===== src/rtl/primitive_sequencer.sv =====
// Frame sequencer: fetches each primitive from vertex memory, then runs shader, projection and rasterizer via start/done handshakes.
// Starts are registered one-cycle pulses; a done is honoured from the cycle after its start, and watchdogs bound every wait.
module primitive_sequencer #(
    parameter int VERTS     = 3,
    parameter int COORD_W   = 32,
    parameter int ADDR_W    = 12,
    parameter int MEM_LAT   = 1,
    parameter int MAX_PRIMS = 1024,
    parameter int TIMEOUT   = 65535
) (
    input  logic                           clk_i,
    input  logic                           rst_ni,
    input  logic                           frame_start_i,
    input  logic                           continuous_i,
    input  logic                           vsync_i,
    output logic [ADDR_W-1:0]              mem_addr_o,
    input  logic [3*COORD_W-1:0]           mem_q_i,
    output logic                           clr_start_o,
    input  logic                           clr_done_i,
    output logic                           sh_start_o,
    input  logic                           sh_done_i,
    output logic                           xf_start_o,
    input  logic                           xf_done_i,
    output logic [3*COORD_W-1:0]           xf_in_o,
    input  logic [3*COORD_W-1:0]           xf_out_i,
    output logic                           rs_start_o,
    input  logic                           rs_done_i,
    output logic [VERTS*3*COORD_W-1:0]     verts_o,
    output logic                           busy_o,
    output logic                           frame_done_o,
    output logic [ADDR_W-1:0]              prim_count_o,
    output logic                           timeout_err_o
);
    localparam int W3  = 3 * COORD_W;
    localparam int VW  = VERTS * W3;
    localparam int FCW = $clog2(VERTS + MEM_LAT);
    localparam int KW  = $clog2(VERTS);
    localparam int PW  = $clog2(MAX_PRIMS + 1);
    localparam int WDW = $clog2(TIMEOUT + 1);

    localparam logic [2:0] S_IDLE    = 3'd0;
    localparam logic [2:0] S_CLEAR   = 3'd1;
    localparam logic [2:0] S_FETCH   = 3'd2;
    localparam logic [2:0] S_SHADE   = 3'd3;
    localparam logic [2:0] S_XFORM   = 3'd4;
    localparam logic [2:0] S_RASTER  = 3'd5;
    localparam logic [2:0] S_NEXT    = 3'd6;
    localparam logic [2:0] S_WAIT_VS = 3'd7;

    logic [2:0]        state_q, state_d;
    logic [ADDR_W-1:0] base_q, base_d;
    logic [PW-1:0]     pidx_q, pidx_d;
    logic [ADDR_W-1:0] cnt_q, cnt_d;
    logic              inc_q, inc_d;
    logic [FCW-1:0]    fcnt_q, fcnt_d;
    logic [KW-1:0]     xk_q, xk_d;
    logic [WDW-1:0]    wd_q, wd_d;
    logic [ADDR_W-1:0] mem_addr_q, mem_addr_d;
    logic [VW-1:0]     verts_q, verts_d;
    logic [ADDR_W-1:0] prim_count_q, prim_count_d;
    logic              terr_q, terr_d;
    logic              clr_start_q, clr_start_d;
    logic              sh_start_q, sh_start_d;
    logic              xf_start_q, xf_start_d;
    logic              rs_start_q, rs_start_d;
    logic              fdone_q, fdone_d;
    logic              vs_q;
    logic              wd_hit, new_frame, eof, to_fetch;

    always_comb begin
        state_d      = state_q;
        base_d       = base_q;
        pidx_d       = pidx_q;
        cnt_d        = cnt_q;
        inc_d        = inc_q;
        fcnt_d       = fcnt_q;
        xk_d         = xk_q;
        wd_d         = wd_q + WDW'(1);
        mem_addr_d   = mem_addr_q;
        verts_d      = verts_q;
        prim_count_d = prim_count_q;
        terr_d       = terr_q;
        clr_start_d  = 1'b0;
        sh_start_d   = 1'b0;
        xf_start_d   = 1'b0;
        rs_start_d   = 1'b0;
        fdone_d      = 1'b0;
        new_frame    = 1'b0;
        eof          = 1'b0;
        to_fetch     = 1'b0;
        wd_hit       = (wd_q == WDW'(TIMEOUT - 1));

        case (state_q)
            S_IDLE: begin
                if (frame_start_i) begin
                    new_frame = 1'b1;
                    terr_d    = 1'b0;
                end
            end
            S_CLEAR: begin
                if (clr_done_i && !clr_start_q) begin
                    to_fetch = 1'b1;
                end else if (wd_hit) begin
                    terr_d  = 1'b1;
                    inc_d   = 1'b0;
                    state_d = S_NEXT;
                end
            end
            S_FETCH: begin
                fcnt_d = fcnt_q + FCW'(1);
                if (fcnt_q < FCW'(VERTS - 1)) mem_addr_d = mem_addr_q + ADDR_W'(1);
                for (int v = 0; v < VERTS; v++) begin
                    if (fcnt_q == FCW'(v + MEM_LAT)) verts_d[v*W3 +: W3] = mem_q_i;
                end
                // Sentinel is judged on vertex 0 only; later addresses already issued are harmless.
                if (fcnt_q == FCW'(MEM_LAT) && (&mem_q_i[W3-1 -: COORD_W])) begin
                    eof        = 1'b1;
                    mem_addr_d = mem_addr_q;
                end else if (fcnt_q == FCW'(VERTS + MEM_LAT - 1)) begin
                    state_d    = S_SHADE;
                    sh_start_d = 1'b1;
                    wd_d       = '0;
                end
            end
            S_SHADE: begin
                if (sh_done_i && !sh_start_q) begin
                    state_d    = S_XFORM;
                    xk_d       = '0;
                    xf_start_d = 1'b1;
                    wd_d       = '0;
                end else if (wd_hit) begin
                    terr_d  = 1'b1;
                    inc_d   = 1'b0;
                    state_d = S_NEXT;
                end
            end
            S_XFORM: begin
                if (xf_done_i && !xf_start_q) begin
                    for (int v = 0; v < VERTS; v++) begin
                        if (xk_q == KW'(v)) verts_d[v*W3 +: W3] = xf_out_i;
                    end
                    wd_d = '0;
                    if (xk_q == KW'(VERTS - 1)) begin
                        state_d    = S_RASTER;
                        rs_start_d = 1'b1;
                    end else begin
                        xk_d       = xk_q + KW'(1);
                        xf_start_d = 1'b1;
                    end
                end else if (wd_hit) begin
                    terr_d  = 1'b1;
                    inc_d   = 1'b0;
                    state_d = S_NEXT;
                end
            end
            S_RASTER: begin
                // A stalled rasterizer still counts: the primitive was handed over.
                if (rs_done_i && !rs_start_q) begin
                    inc_d   = 1'b1;
                    state_d = S_NEXT;
                end else if (wd_hit) begin
                    terr_d  = 1'b1;
                    inc_d   = 1'b1;
                    state_d = S_NEXT;
                end
            end
            S_NEXT: begin
                base_d = base_q + ADDR_W'(VERTS);
                pidx_d = pidx_q + PW'(1);
                cnt_d  = cnt_q + ADDR_W'(inc_q);
                if (pidx_d == PW'(MAX_PRIMS)) eof = 1'b1;
                else                          to_fetch = 1'b1;
            end
            S_WAIT_VS: begin
                if (!continuous_i)            state_d = S_IDLE;
                else if (vs_q && !vsync_i)    new_frame = 1'b1;
            end
            default: state_d = S_IDLE;
        endcase

        if (to_fetch) begin
            state_d    = S_FETCH;
            fcnt_d     = '0;
            mem_addr_d = base_d;
        end
        if (new_frame) begin
            state_d     = S_CLEAR;
            base_d      = '0;
            pidx_d      = '0;
            cnt_d       = '0;
            clr_start_d = 1'b1;
            wd_d        = '0;
        end
        if (eof) begin
            prim_count_d = cnt_d;
            fdone_d      = 1'b1;
            state_d      = continuous_i ? S_WAIT_VS : S_IDLE;
        end
    end

    always_ff @(posedge clk_i or negedge rst_ni) begin
        if (!rst_ni) begin
            state_q      <= S_IDLE;
            base_q       <= '0;
            pidx_q       <= '0;
            cnt_q        <= '0;
            inc_q        <= 1'b0;
            fcnt_q       <= '0;
            xk_q         <= '0;
            wd_q         <= '0;
            mem_addr_q   <= '0;
            verts_q      <= '0;
            prim_count_q <= '0;
            terr_q       <= 1'b0;
            clr_start_q  <= 1'b0;
            sh_start_q   <= 1'b0;
            xf_start_q   <= 1'b0;
            rs_start_q   <= 1'b0;
            fdone_q      <= 1'b0;
            vs_q         <= 1'b1;
        end else begin
            state_q      <= state_d;
            base_q       <= base_d;
            pidx_q       <= pidx_d;
            cnt_q        <= cnt_d;
            inc_q        <= inc_d;
            fcnt_q       <= fcnt_d;
            xk_q         <= xk_d;
            wd_q         <= wd_d;
            mem_addr_q   <= mem_addr_d;
            verts_q      <= verts_d;
            prim_count_q <= prim_count_d;
            terr_q       <= terr_d;
            clr_start_q  <= clr_start_d;
            sh_start_q   <= sh_start_d;
            xf_start_q   <= xf_start_d;
            rs_start_q   <= rs_start_d;
            fdone_q      <= fdone_d;
            vs_q         <= vsync_i;
        end
    end

    always_comb begin
        xf_in_o = '0;
        for (int v = 0; v < VERTS; v++) begin
            if (xk_q == KW'(v)) xf_in_o = verts_q[v*W3 +: W3];
        end
    end

    assign mem_addr_o    = mem_addr_q;
    assign clr_start_o   = clr_start_q;
    assign sh_start_o    = sh_start_q;
    assign xf_start_o    = xf_start_q;
    assign rs_start_o    = rs_start_q;
    assign verts_o       = verts_q;
    assign busy_o        = (state_q != S_IDLE);
    assign frame_done_o  = fdone_q;
    assign prim_count_o  = prim_count_q;
    assign timeout_err_o = terr_q;

endmodule


===== config.mk =====
export PLATFORM = asap7
export DESIGN_NAME = primitive_sequencer
export DESIGN_NICKNAME = d
export VERILOG_FILES = /design/src/rtl/primitive_sequencer.sv
export SDC_FILE = /design/constraint.sdc
export NUM_CORES = 1
export LEC_CHECK = 0
export BUFFER_PORTS_ARGS = -buffer_cell BUFx2_ASAP7_75t_R
export CAP_MARGIN = 10
export CORE_MARGIN = 1.5
export CORE_UTILIZATION = 30
export CORNER = TC
export CTS_CLUSTER_SIZE = 8
export DETAILED_ROUTE_END_ITERATION = 10
export HOLD_SLACK_MARGIN = 2.0
export PLACE_DENSITY = 0.57
export SLEW_MARGIN = 25
export SYNTH_ARGS = -nofsm -noshare
export SYNTH_HDL_FRONTEND = slang
export SYNTH_SLANG_ARGS = --single-unit
export TNS_END_PERCENT = 1

===== constraint.sdc =====
# times in ps, capacitances in fF
create_clock -name clk_i -period 810 [get_ports clk_i]
set_input_delay 81 -clock clk_i [delete_from_list [all_inputs] [get_ports clk_i]]
set_output_delay 81 -clock clk_i [all_outputs]
set_load 2 [all_outputs]

==> run metrics, run 1 <==
Async SR Flop Fraction 100.0%; n_diodes 0; Clk pin slew, worst setup/hold paths 11 ps; Netlist cell types 42; setup_tns 0 ps; Leakage 285.6 nW; HPWL after DPL 6815 um; Post-Syn Area per Cell 0.1332 um^2; WS Path Type reg -> reg; first-pass GRT wire length 13,300 um; worst-path fanout max 67; Startpoint Class register; worst clock skew 13.64 ps; Initial Util 30.14%; simple-gate area share of the yosys netlist 22.39%; DIE WIDTH 35.26 um; Tot Pwr 4.068 mW; Post-Route WL 9229 um; grt total ovfl 0; Clock Tree Buf Depth 3; cells after synthesis 2,344; largest family of logic cells by synthesized area simple AND/OR/NAND/NOR gates; share of layout cells above drive strength 1 39.82%; site row count 119; Die Height 35.26 um; router iterations before antenna repair 4; worst min-delay path category in -> async; worst skew pair latency 106 ps; io pins 616; Filler Cells Inserted 5,268; Max-cap violations 0; Netlist Area Pre-Place 312.2 um^2; routed via count 24,700; RSZ-0062 raised after global routing false; WP data arrival 637 ps; Final min period 560.9 ps; post-route ant nets 0; Worst slew margin 28.60%; Final setup violation count 0; final net count 3,476; CTS tree done; worst vdd ir 3.319 mV; XOR/XNOR Fraction of Synth Area 1.340%; core area 1036 um^2; adder-cell share of the synthesized area 0%; Root Buffer BUFx8; pwr dens 10,380 nW/um^2; clock sinks 378; ys flop type DFFASRHQNx1; CTS H-tree lvls 2; Seq/Total Area, Yosys 45.90%; Area growth syn-to-layout 25.55%; cts bufs inserted 53; Setup crit end kind register; Compound-Gate Fraction of Synth Area 20.96%; wire per inst 2.582 um; Hold Slack 12.94 ps; crit share post-route 69.25%; DRC viols 0; I/O Buffers 615; PostCTS Resize Cnt 0; Vias/cell 6.908; initial DRC count 502; largest net degree at the start of global routing 109; gpl congestion 0.5600; gr usage total 8.522%; R2R depth 6; count of final hold-check violations 0; WP data required 887 ps; Worst Setup Slack, final 249.1 ps; flops & latches, synth 378; status finished clean; Die Area 1243 um^2; max-slew violations 0; DP Worst Slack 284.5 ps; actual slew at the worst max-slew pin 228.5 ps; vias in the first global route 21,800; Fmax achieved 1783 MHz; number of synthesis warnings 1
==> per-stage QoR <==
| stage | cells | util, % | cell area (um^2) |
|---|---|---|---|
| global placement | 3501 | 35.80 | 370.8 |
| floorplan | 2721 | - | 328.7 |
| detailed placement | 3501 | 35.80 | 370.8 |
| finish | 3575 | 37.84 | 391.9 |
| CTS | 3565 | 37.53 | 388.7 |
| global route | 3575 | 37.84 | 391.9 |
==> sequential cells by signal, indices dropped and copies added (netlist names) <==
name	flops
base_q	12
clr_start_o	1
cnt_q	12
fcnt_q	2
frame_done_o	1
inc_q	1
mem_addr_o	12
pidx_q	11
prim_count_o	12
rs_start_o	1
sh_start_o	1
state_q	3
timeout_err_o	1
verts_o	288
vs_q	1
wd_q	16
xf_start_o	1
xk_q	2
==> cell families after synthesis <==
family / count (synthesis)
buffers and inverters: 494
DFF: 378
xor gates and xnor gates: 26
other: 1
AOI/OAI and AO/OA: 659
and+or+nand+nor: 786
==> worst paths after layout <==
check	start	to	slack, ps
hold reg to reg	timeout_err_o	timeout_err_o	61
setup / recovery	state_q[0]	verts_o[152]	249
max in group asynchronous	rst_ni	verts_o[99]	567
min in group clk_i	vsync_i	vs_q	15
hold / removal	rst_ni	verts_o[85]	13
setup reg to reg	state_q[0]	verts_o[152]	249
==> final cells by class <==
type                    count  area, um^2  share of cell area, %
well taps                 298       8.690                  2.217
clock inverters             3      0.8019                 0.2046
tie cells                 378       16.53                  4.219
inverters                 337       14.80                  3.776
multi-input cells        1471       139.5                  35.59
repair buffers            656       51.73                  13.20
clock buffers              54       16.59                  4.233
flip-flops and latches    378       143.3                  36.56
==> synth_stat cells, drive strengths merged, types with 2 or more instances <==
cell / number / area, um^2
NAND2: 409 / 35.78
OA21: 391 / 39.91
DFFASRHQN: 378 / 143.3
INV: 337 / 14.77
AO21: 226 / 19.80
BUF: 157 / 14.58
AND2: 139 / 12.28
AND3: 136 / 11.91
OR3: 30 / 2.624
OR2: 22 / 1.925
OR4: 16 / 1.633
XOR2: 16 / 2.566
OAI21: 13 / 1.516
OR5: 13 / 1.516
XNOR2: 10 / 1.618
AND4: 8 / 0.8165
NOR2: 7 / 0.6124
AND5: 4 / 0.4666
AO32: 4 / 0.4666
AOI21: 4 / 0.4666
AO22: 3 / 0.3937
AOI211: 3 / 0.5249
OA211: 3 / 0.3499
AOI221: 2 / 0.4082
AOI22: 2 / 0.2916
OA222: 2 / 0.3499
OA22: 2 / 0.2916
==> metal layers <==
layer	GRT usage (%)	vias to the layer above	routed length, um
M1	-	8983	-
M2	19.26	13820	3472
M3	16.90	1440	4318
M4	3.181	455	932
M5	2.494	2	505
M6	0	0	0
M7	0	-	0
==> worst max-delay path, stage by stage, from the launching register on <==
cell and delay, ps:
DFFASRHQNx1 111, INVx2 48, OR5x1 77, OA33x2 104
BUFx10 59, NAND2x1 38, OA21x2 27
==> timing repair <==
action / 4_1_cts / 5_1_grt
hold endpoints to repair: 85 / 22
setup buffers: 0 / 0
hold buffers: 7 / 1
==> where the power goes <==
part,switching (mW),internal (mW)
clock,0.245,0.437
combinational,1.14,1.12
sequential,0.234,0.892
==> layout by cell type, fill, tap and decap left out, drive strengths merged, types with 7 or more instances in the layout <==
cell type  netlist  final
OR5             13     13
XOR2            16     16
AND3           136    136
NOR2             7      7
AND2           139    139
OR2             22     22
BUF            157    710
TIEHI            1    378
NAND2          409    409
XNOR2           10     10
INV            337    339
OAI21           13     13
AND4             8      8
OR3             30     30
DFFASRHQN      378    378
OR4             16     16
OA21           391    391
AO21           226    226
No activity file was read; power rests on OpenSTA's default activity.
==> inputs of run 2 (changes only) <==
--- a/config.mk
+++ b/config.mk
@@ -13,7 +13,7 @@
 export CTS_CLUSTER_SIZE = 8
 export DETAILED_ROUTE_END_ITERATION = 10
 export HOLD_SLACK_MARGIN = 2.0
-export PLACE_DENSITY = 0.57
+export PLACE_DENSITY = 0.59
 export SLEW_MARGIN = 25
 export SYNTH_ARGS = -nofsm -noshare
 export SYNTH_HDL_FRONTEND = slang
==> constraint.sdc (replaced) <==
# times in ps, capacitances in fF
create_clock -name clk_i -period 500 [get_ports clk_i]
set_input_delay 50 -clock clk_i [delete_from_list [all_inputs] [get_ports clk_i]]
set_output_delay 50 -clock clk_i [all_outputs]
set_load 2 [all_outputs]
==> run metrics, run 2 (synthesis gave the netlist of run 1 again) <==
Startpoint Class register; Initial Util 30.14% (unchanged); worst vdd ir 6.581 mV (+98%); HPWL after DPL 6859 um (+0.65%); Root Buffer BUFx8; worst reg2reg setup slack 84 ps (-165 ps); post-route cell area 403.4 um^2 (+2.9%); DP Area 373.5 um^2 (+0.72%); router iterations before antenna repair 4 (unchanged); WP data required 450 ps (-437 ps); Final min period 483.3 ps; gpl congestion 0.5701 (+1.8%); Die Height 35.26 um (unchanged); max reg flops 288 (unchanged); crit share post-route 96.66%; RSZ-0062 raised after global routing false; worst path cell trace BUFx6f > BUFx6f > BUFx24 > NAND2x1 > OA21x2 > AO21x1 > BUFx2; Final setup violation count 0 (unchanged); largest net degree at the start of global routing 99 (-9.2%); worst skew pair latency 103 ps (-2 ps); Die Area 1243 um^2 (unchanged); clock sinks 378 (unchanged); WS Path Type reg -> out; Worst Hold End verts_o[3]; routed via count 25,560 (+3.5%); Setup crit end kind output port; Vias/cell 6.821 (-1.3%); Worst slew margin 26.24% (-2.4 points); DIE WIDTH 35.26 um (unchanged); worst reg2reg path startpoint state_q[1]; Fmax achieved 2069 MHz; vias in the first global route 22,790 (+4.5%); Worst Hold Launch mem_q_i[3]; footprint of the multi-input gates 139.5 um^2 (unchanged); n_diodes 0 (unchanged); Worst path slowest cell DFFASRHQNx1; FF-to-FF End verts_o[64]; first-pass GRT wire length 13,610 um (+2.3%); I/O Buffers 615 (unchanged); wire per inst 2.501 um (-3.1%); Finished Layout Cells 3,747 (+4.8%); worst clock skew 11.88 ps (-1.759 ps); count of final hold-check violations 0 (unchanged); initial DRC count 429 (-15%); max-slew violations 0 (unchanged); core area 1036 um^2 (unchanged); CP max stage delay 58 ps (-52 ps); R2R depth 7 (+1); cell family with most CP delay buffers and inverters; cts bufs inserted 53 (unchanged); pwr dens 16,400 nW/um^2 (+58%); io pins 616 (unchanged); Leakage 296.9 nW (+3.9%); WP data arrival 433 ps (-204 ps); Clk pin slew, worst setup/hold paths 11 ps (about the same); grt total ovfl 0 (unchanged); worst min-delay path category in -> reg; post-route ant nets 0 (unchanged); actual slew at the worst max-slew pin 236.0 ps (+7.550 ps); Post-Route WL 9373 um (+1.6%); Max-cap violations 0 (unchanged); share of layout cells above drive strength 1 42.82% (+3.0 points); Buf+Inv Stages, Crit Path 4 (+2); Area growth syn-to-layout 29.21%; leading cell type in the layout, fill and taps excluded BUFx2; CTS H-tree lvls 2 (unchanged); DRC viols 0 (unchanged); placed instance count 3,529 (+0.80%); most frequent cells in the layout BUFx2, NAND2x1, OA21x2; site row count 119 (unchanged); most frequent CP cell BUFx6f; Clock Tree Buf Depth 3 (unchanged); Filler Cells Inserted 5,301 (+0.63%); worst-path fanout max 62 (-7.5%); gr usage total 8.673% (+0.15 points); FF/Latch Area 143.3 um^2 (unchanged); Hold Path Depth 3; setup_tns 0 ps (unchanged); CTS tree done; final net count 3,648 (+4.9%); status finished clean
-- run 2: cell types whose count changed in the layout (fill, tap and decap cells not counted) --
cell | before | now
BUFx24 | 5 | 2
CKINVDCx20 | 1 | 0
BUFx10 | 5 | 2
BUFx3 | 12 | 33
BUFx16f | 51 | 48
BUFx8 | 6 | 7
BUFx2 | 622 | 772
CKINVDCx11 | 0 | 2
BUFx6f | 9 | 17
-- run 2: worst max-delay path by stage --
stage / end / slack [ps] / depth (start not counted) / startpoint
after floorplan: wd_q[15] / 166 / 6 / wd_q[0]
after global placement: verts_o[60] / 99 / 7 / state_q[1]
after detailed placement: verts_o[51] / 96 / 7 / state_q[1]
after CTS: xf_in_o[0] / 49 / 6 / xk_q[0]
after global routing: xf_in_o[0] / 15 / 7 / xk_q[0]
final: xf_in_o[0] / 17 / 7 / xk_q[0]
-- run 2: repair_timing --
item,4_1_cts,5_1_grt
setup buffers,0,0
endpoints found under the hold margin,362,0
hold buffers,159,0
-- run 2: report_power, final --
group	internal, mW	leakage, nW	switching [mW]
clock network	0.695	26.7	0.398
logic	1.84	204	1.87
registers	1.44	66.2	0.360
total	3.98	297	2.63
-- run 2: layout make-up --
type | count | share of cell area, %
flip-flops and latches | 378 | 35.52
inverters | 337 | 3.669
clock buffers | 53 | 4.034
clock inverters | 4 | 0.2494
tie cells | 378 | 4.099
repair buffers | 828 | 15.69
multi-input cells | 1471 | 34.58
well taps | 298 | 2.154
-- run 2: per-stage QoR --
step	power (mW)	utilization (%)	setup slack (ps)	hold slack [ps]
4_1_cts	6.645	38.86	48.62	2.097
6_report	6.616	38.94	16.69	10.18
5_1_grt	6.881	38.94	14.54	4.222
3_3_place_gp	5.492	36.06	98.95	57.75
3_5_place_dp	5.497	36.06	95.97	57.64
2_1_floorplan	4.465	-	165.8	23.33
-- run 2: worst reg2reg max path, delay by kind of cell (launching register included) --
family	cells	stage delay, ps
buffers and inverters	2	88
DFF	1	59
AOI/OAI and AO/OA	3	123
and+or+nand+nor	2	122
-- run 2: metal layers --
| layer | up-vias | global-route usage [%] | wire [um] |
|---|---|---|---|
| M4 | 477 | 3.452 | 1078 |
| M6 | 0 | 0 | 1 |
| M7 | - | 0 | 0 |
| M2 | 14170 | 19.13 | 3381 |
| M1 | 9327 | - | - |
| M5 | 4 | 2.447 | 502 |
| M3 | 1585 | 17.48 | 4409 |
==> inputs of run 3 (changes only) <==
--- a/config.mk
+++ b/config.mk
@@ -7,7 +7,6 @@
 export LEC_CHECK = 0
 export BUFFER_PORTS_ARGS = -buffer_cell BUFx2_ASAP7_75t_R
 export CAP_MARGIN = 10
-export CORE_MARGIN = 1.5
 export CORE_UTILIZATION = 30
 export CORNER = TC
 export CTS_CLUSTER_SIZE = 8
==> run metrics, run 3 (synthesis gave the netlist of run 1 again) <==
Clk pin slew, worst setup/hold paths 11 ps (about the same); worst clock skew 11.99 ps (+0.1097 ps); routed via count 25,250 (-1.2%); HPWL after DPL 6657 um (-3.0%); clock sinks 378 (unchanged); setup_tns 0 ps (unchanged); Post-Route WL 9078 um (-3.1%); post-route ant nets 0 (unchanged); CTS tree done; CTS H-tree lvls 2 (unchanged); first-pass GRT wire length 13,410 um (-1.5%); setup bufs post-CTS 0 (unchanged); RSZ-0062 raised after global routing false; worst path cell trace BUFx6f > BUFx3 > NAND2x1 > OA21x2 > AO21x1 > BUFx2; DRC viols 0 (unchanged); actual slew at the worst max-slew pin 196.7 ps (-39.34 ps); pwr dens 16,450 nW/um^2 (+0.31%); leading cell type in the layout, fill and taps excluded BUFx2; post-route cell area 399.4 um^2 (-0.97%); max reg flops 288 (unchanged); largest net degree at the start of global routing 83 (-16%); final net count 3,601 (-1.3%); worst min-delay path category in -> reg; worst vdd ir 5.770 mV (-12%); vias in the first global route 22,350 (-2.0%); Final min period 452.4 ps (-30.92 ps); Hold Slack 8.814 ps (-1.367 ps); WP data required 450 ps (about the same); count of final hold-check violations 0 (unchanged); DIE WIDTH 34.26 um (-2.8%); most frequent cells in the layout BUFx2, NAND2x1, OA21x2; CP max stage delay 66 ps (+8 ps); DP Worst Slack 76.24 ps (-19.73 ps); Final setup violation count 0 (unchanged); Root Buffer BUFx8; Max-cap violations 0 (unchanged); WS Path Type reg -> out; Startpoint Class register; cts bufs inserted 53 (unchanged); Worst Setup Slack, final 47.61 ps (+30.92 ps); Buf+Inv Stages, Crit Path 3 (-1); WP data arrival 402 ps (-31 ps); Initial Util 30.19% (+0.051 points); cell family with most CP delay buffers and inverters; crit share post-route 90.48% (-6.2 points); Leakage 292.7 nW (-1.4%); router iterations before antenna repair 3 (-1); Die Area 1174 um^2 (-5.6%); core area 1034 um^2 (-0.17%); grt total ovfl 0 (unchanged); DP Area 373.6 um^2 (about the same); worst skew pair latency 105 ps (+2 ps); share of layout cells above drive strength 1 42.03% (-0.79 points); Die Height 34.26 um (-2.8%); site row count 119 (unchanged); io pins 616 (unchanged); routed wl M4 932 um (-14%); n_diodes 0 (unchanged); I/O Buffers 615 (unchanged); Vias/cell 6.824 (about the same); Fmax achieved 2210 MHz (+6.8%); DR WL M3 4243 um (-3.8%); Worst slew margin 38.53% (+12 points); Finished Layout Cells 3,700 (-1.3%); Area growth syn-to-layout 27.95%; wire per inst 2.454 um (-1.9%); placed instance count 3,528 (-0.028%); Setup crit end kind output port; worst-path fanout max 60 (-3.2%); gpl congestion 0.5651 (-0.88%); initial DRC count 532 (+24%); max-slew violations 0 (unchanged); gr usage total 8.964% (+0.29 points); Worst path slowest cell BUFx3; routed length on M2 3477 um (+2.8%); Clock Tree Buf Depth 3 (unchanged); status finished clean
run 3: changes by cell type in the layout (fill, tap and decap cells not counted), sizes merged:
cell     previous run  this run
BUF               881       834
INV               339       340
CKINVDC             2         1
run 3: power breakdown:
part	switching, mW	leakage, nW	total [mW]	internal, mW
registers	0.361	66.2	1.80	1.44
clock network	0.397	26.7	1.09	0.695
logic	1.86	200	3.67	1.81
run 3: worst paths after layout:
path,depth (start not counted),slack (ps),end,startpoint
worst max-delay path,6,48,xf_in_o[32],xk_q[0]
worst min-delay path,4,9,xk_q[0],xf_done_i
worst max register to register,6,50,verts_o[115],state_q[1]
worst min register to register,2,70,verts_o[188],verts_o[188]
max in group asynchronous,5,400,verts_o[98],rst_ni
min in group asynchronous,5,23,vs_q,rst_ni
run 3: cell type report:
cell class	instances	area, um^2
Multi-Input combinational cell	1471	139.5
Clock buffer	53	16.27
Timing Repair Buffer	781	59.53
Inverter	337	14.80
Clock inverter	4	0.8311
Tap cell	298	8.690
Fill cell	5225	634.6
Sequential cell	378	143.3
Tie cell	378	16.53
run 3: per-layer routing:
metal / up-vias / part of all wire, % / GRT usage (%)
M1: 9233 / - / -
M2: 13990 / 38 / 20.69
M3: 1570 / 47 / 17.66
M4: 443 / 10 / 3.107
M5: 8 / 4.5 / 2.444
M6: 0 / 0.13 / 0.1199
M7: - / 0 / 0
run 3: per-stage QoR:
| stage | power (mW) | util, % |
|---|---|---|
| floorplan | 4.465 | - |
| global placement | 5.479 | 36.13 |
| detailed placement | 5.485 | 36.13 |
| CTS | 6.613 | 38.59 |
| global route | 6.834 | 38.63 |
| finish | 6.572 | 38.63 |
run 3: worst reg2reg max path, delay by kind of cell, from the launching register on:
family,cells,stage delay (ps)
and+or+nand+nor,2,158
buffers and inverters,2,80
DFF,1,84
AOI/OAI and AO/OA,2,102
run 3: timing repair:
action / 4_1_cts / 5_1_grt
hold buffers: 113 / 1
hold endpoints to repair: 360 / 1
setup endpoints to repair: 0 / 0
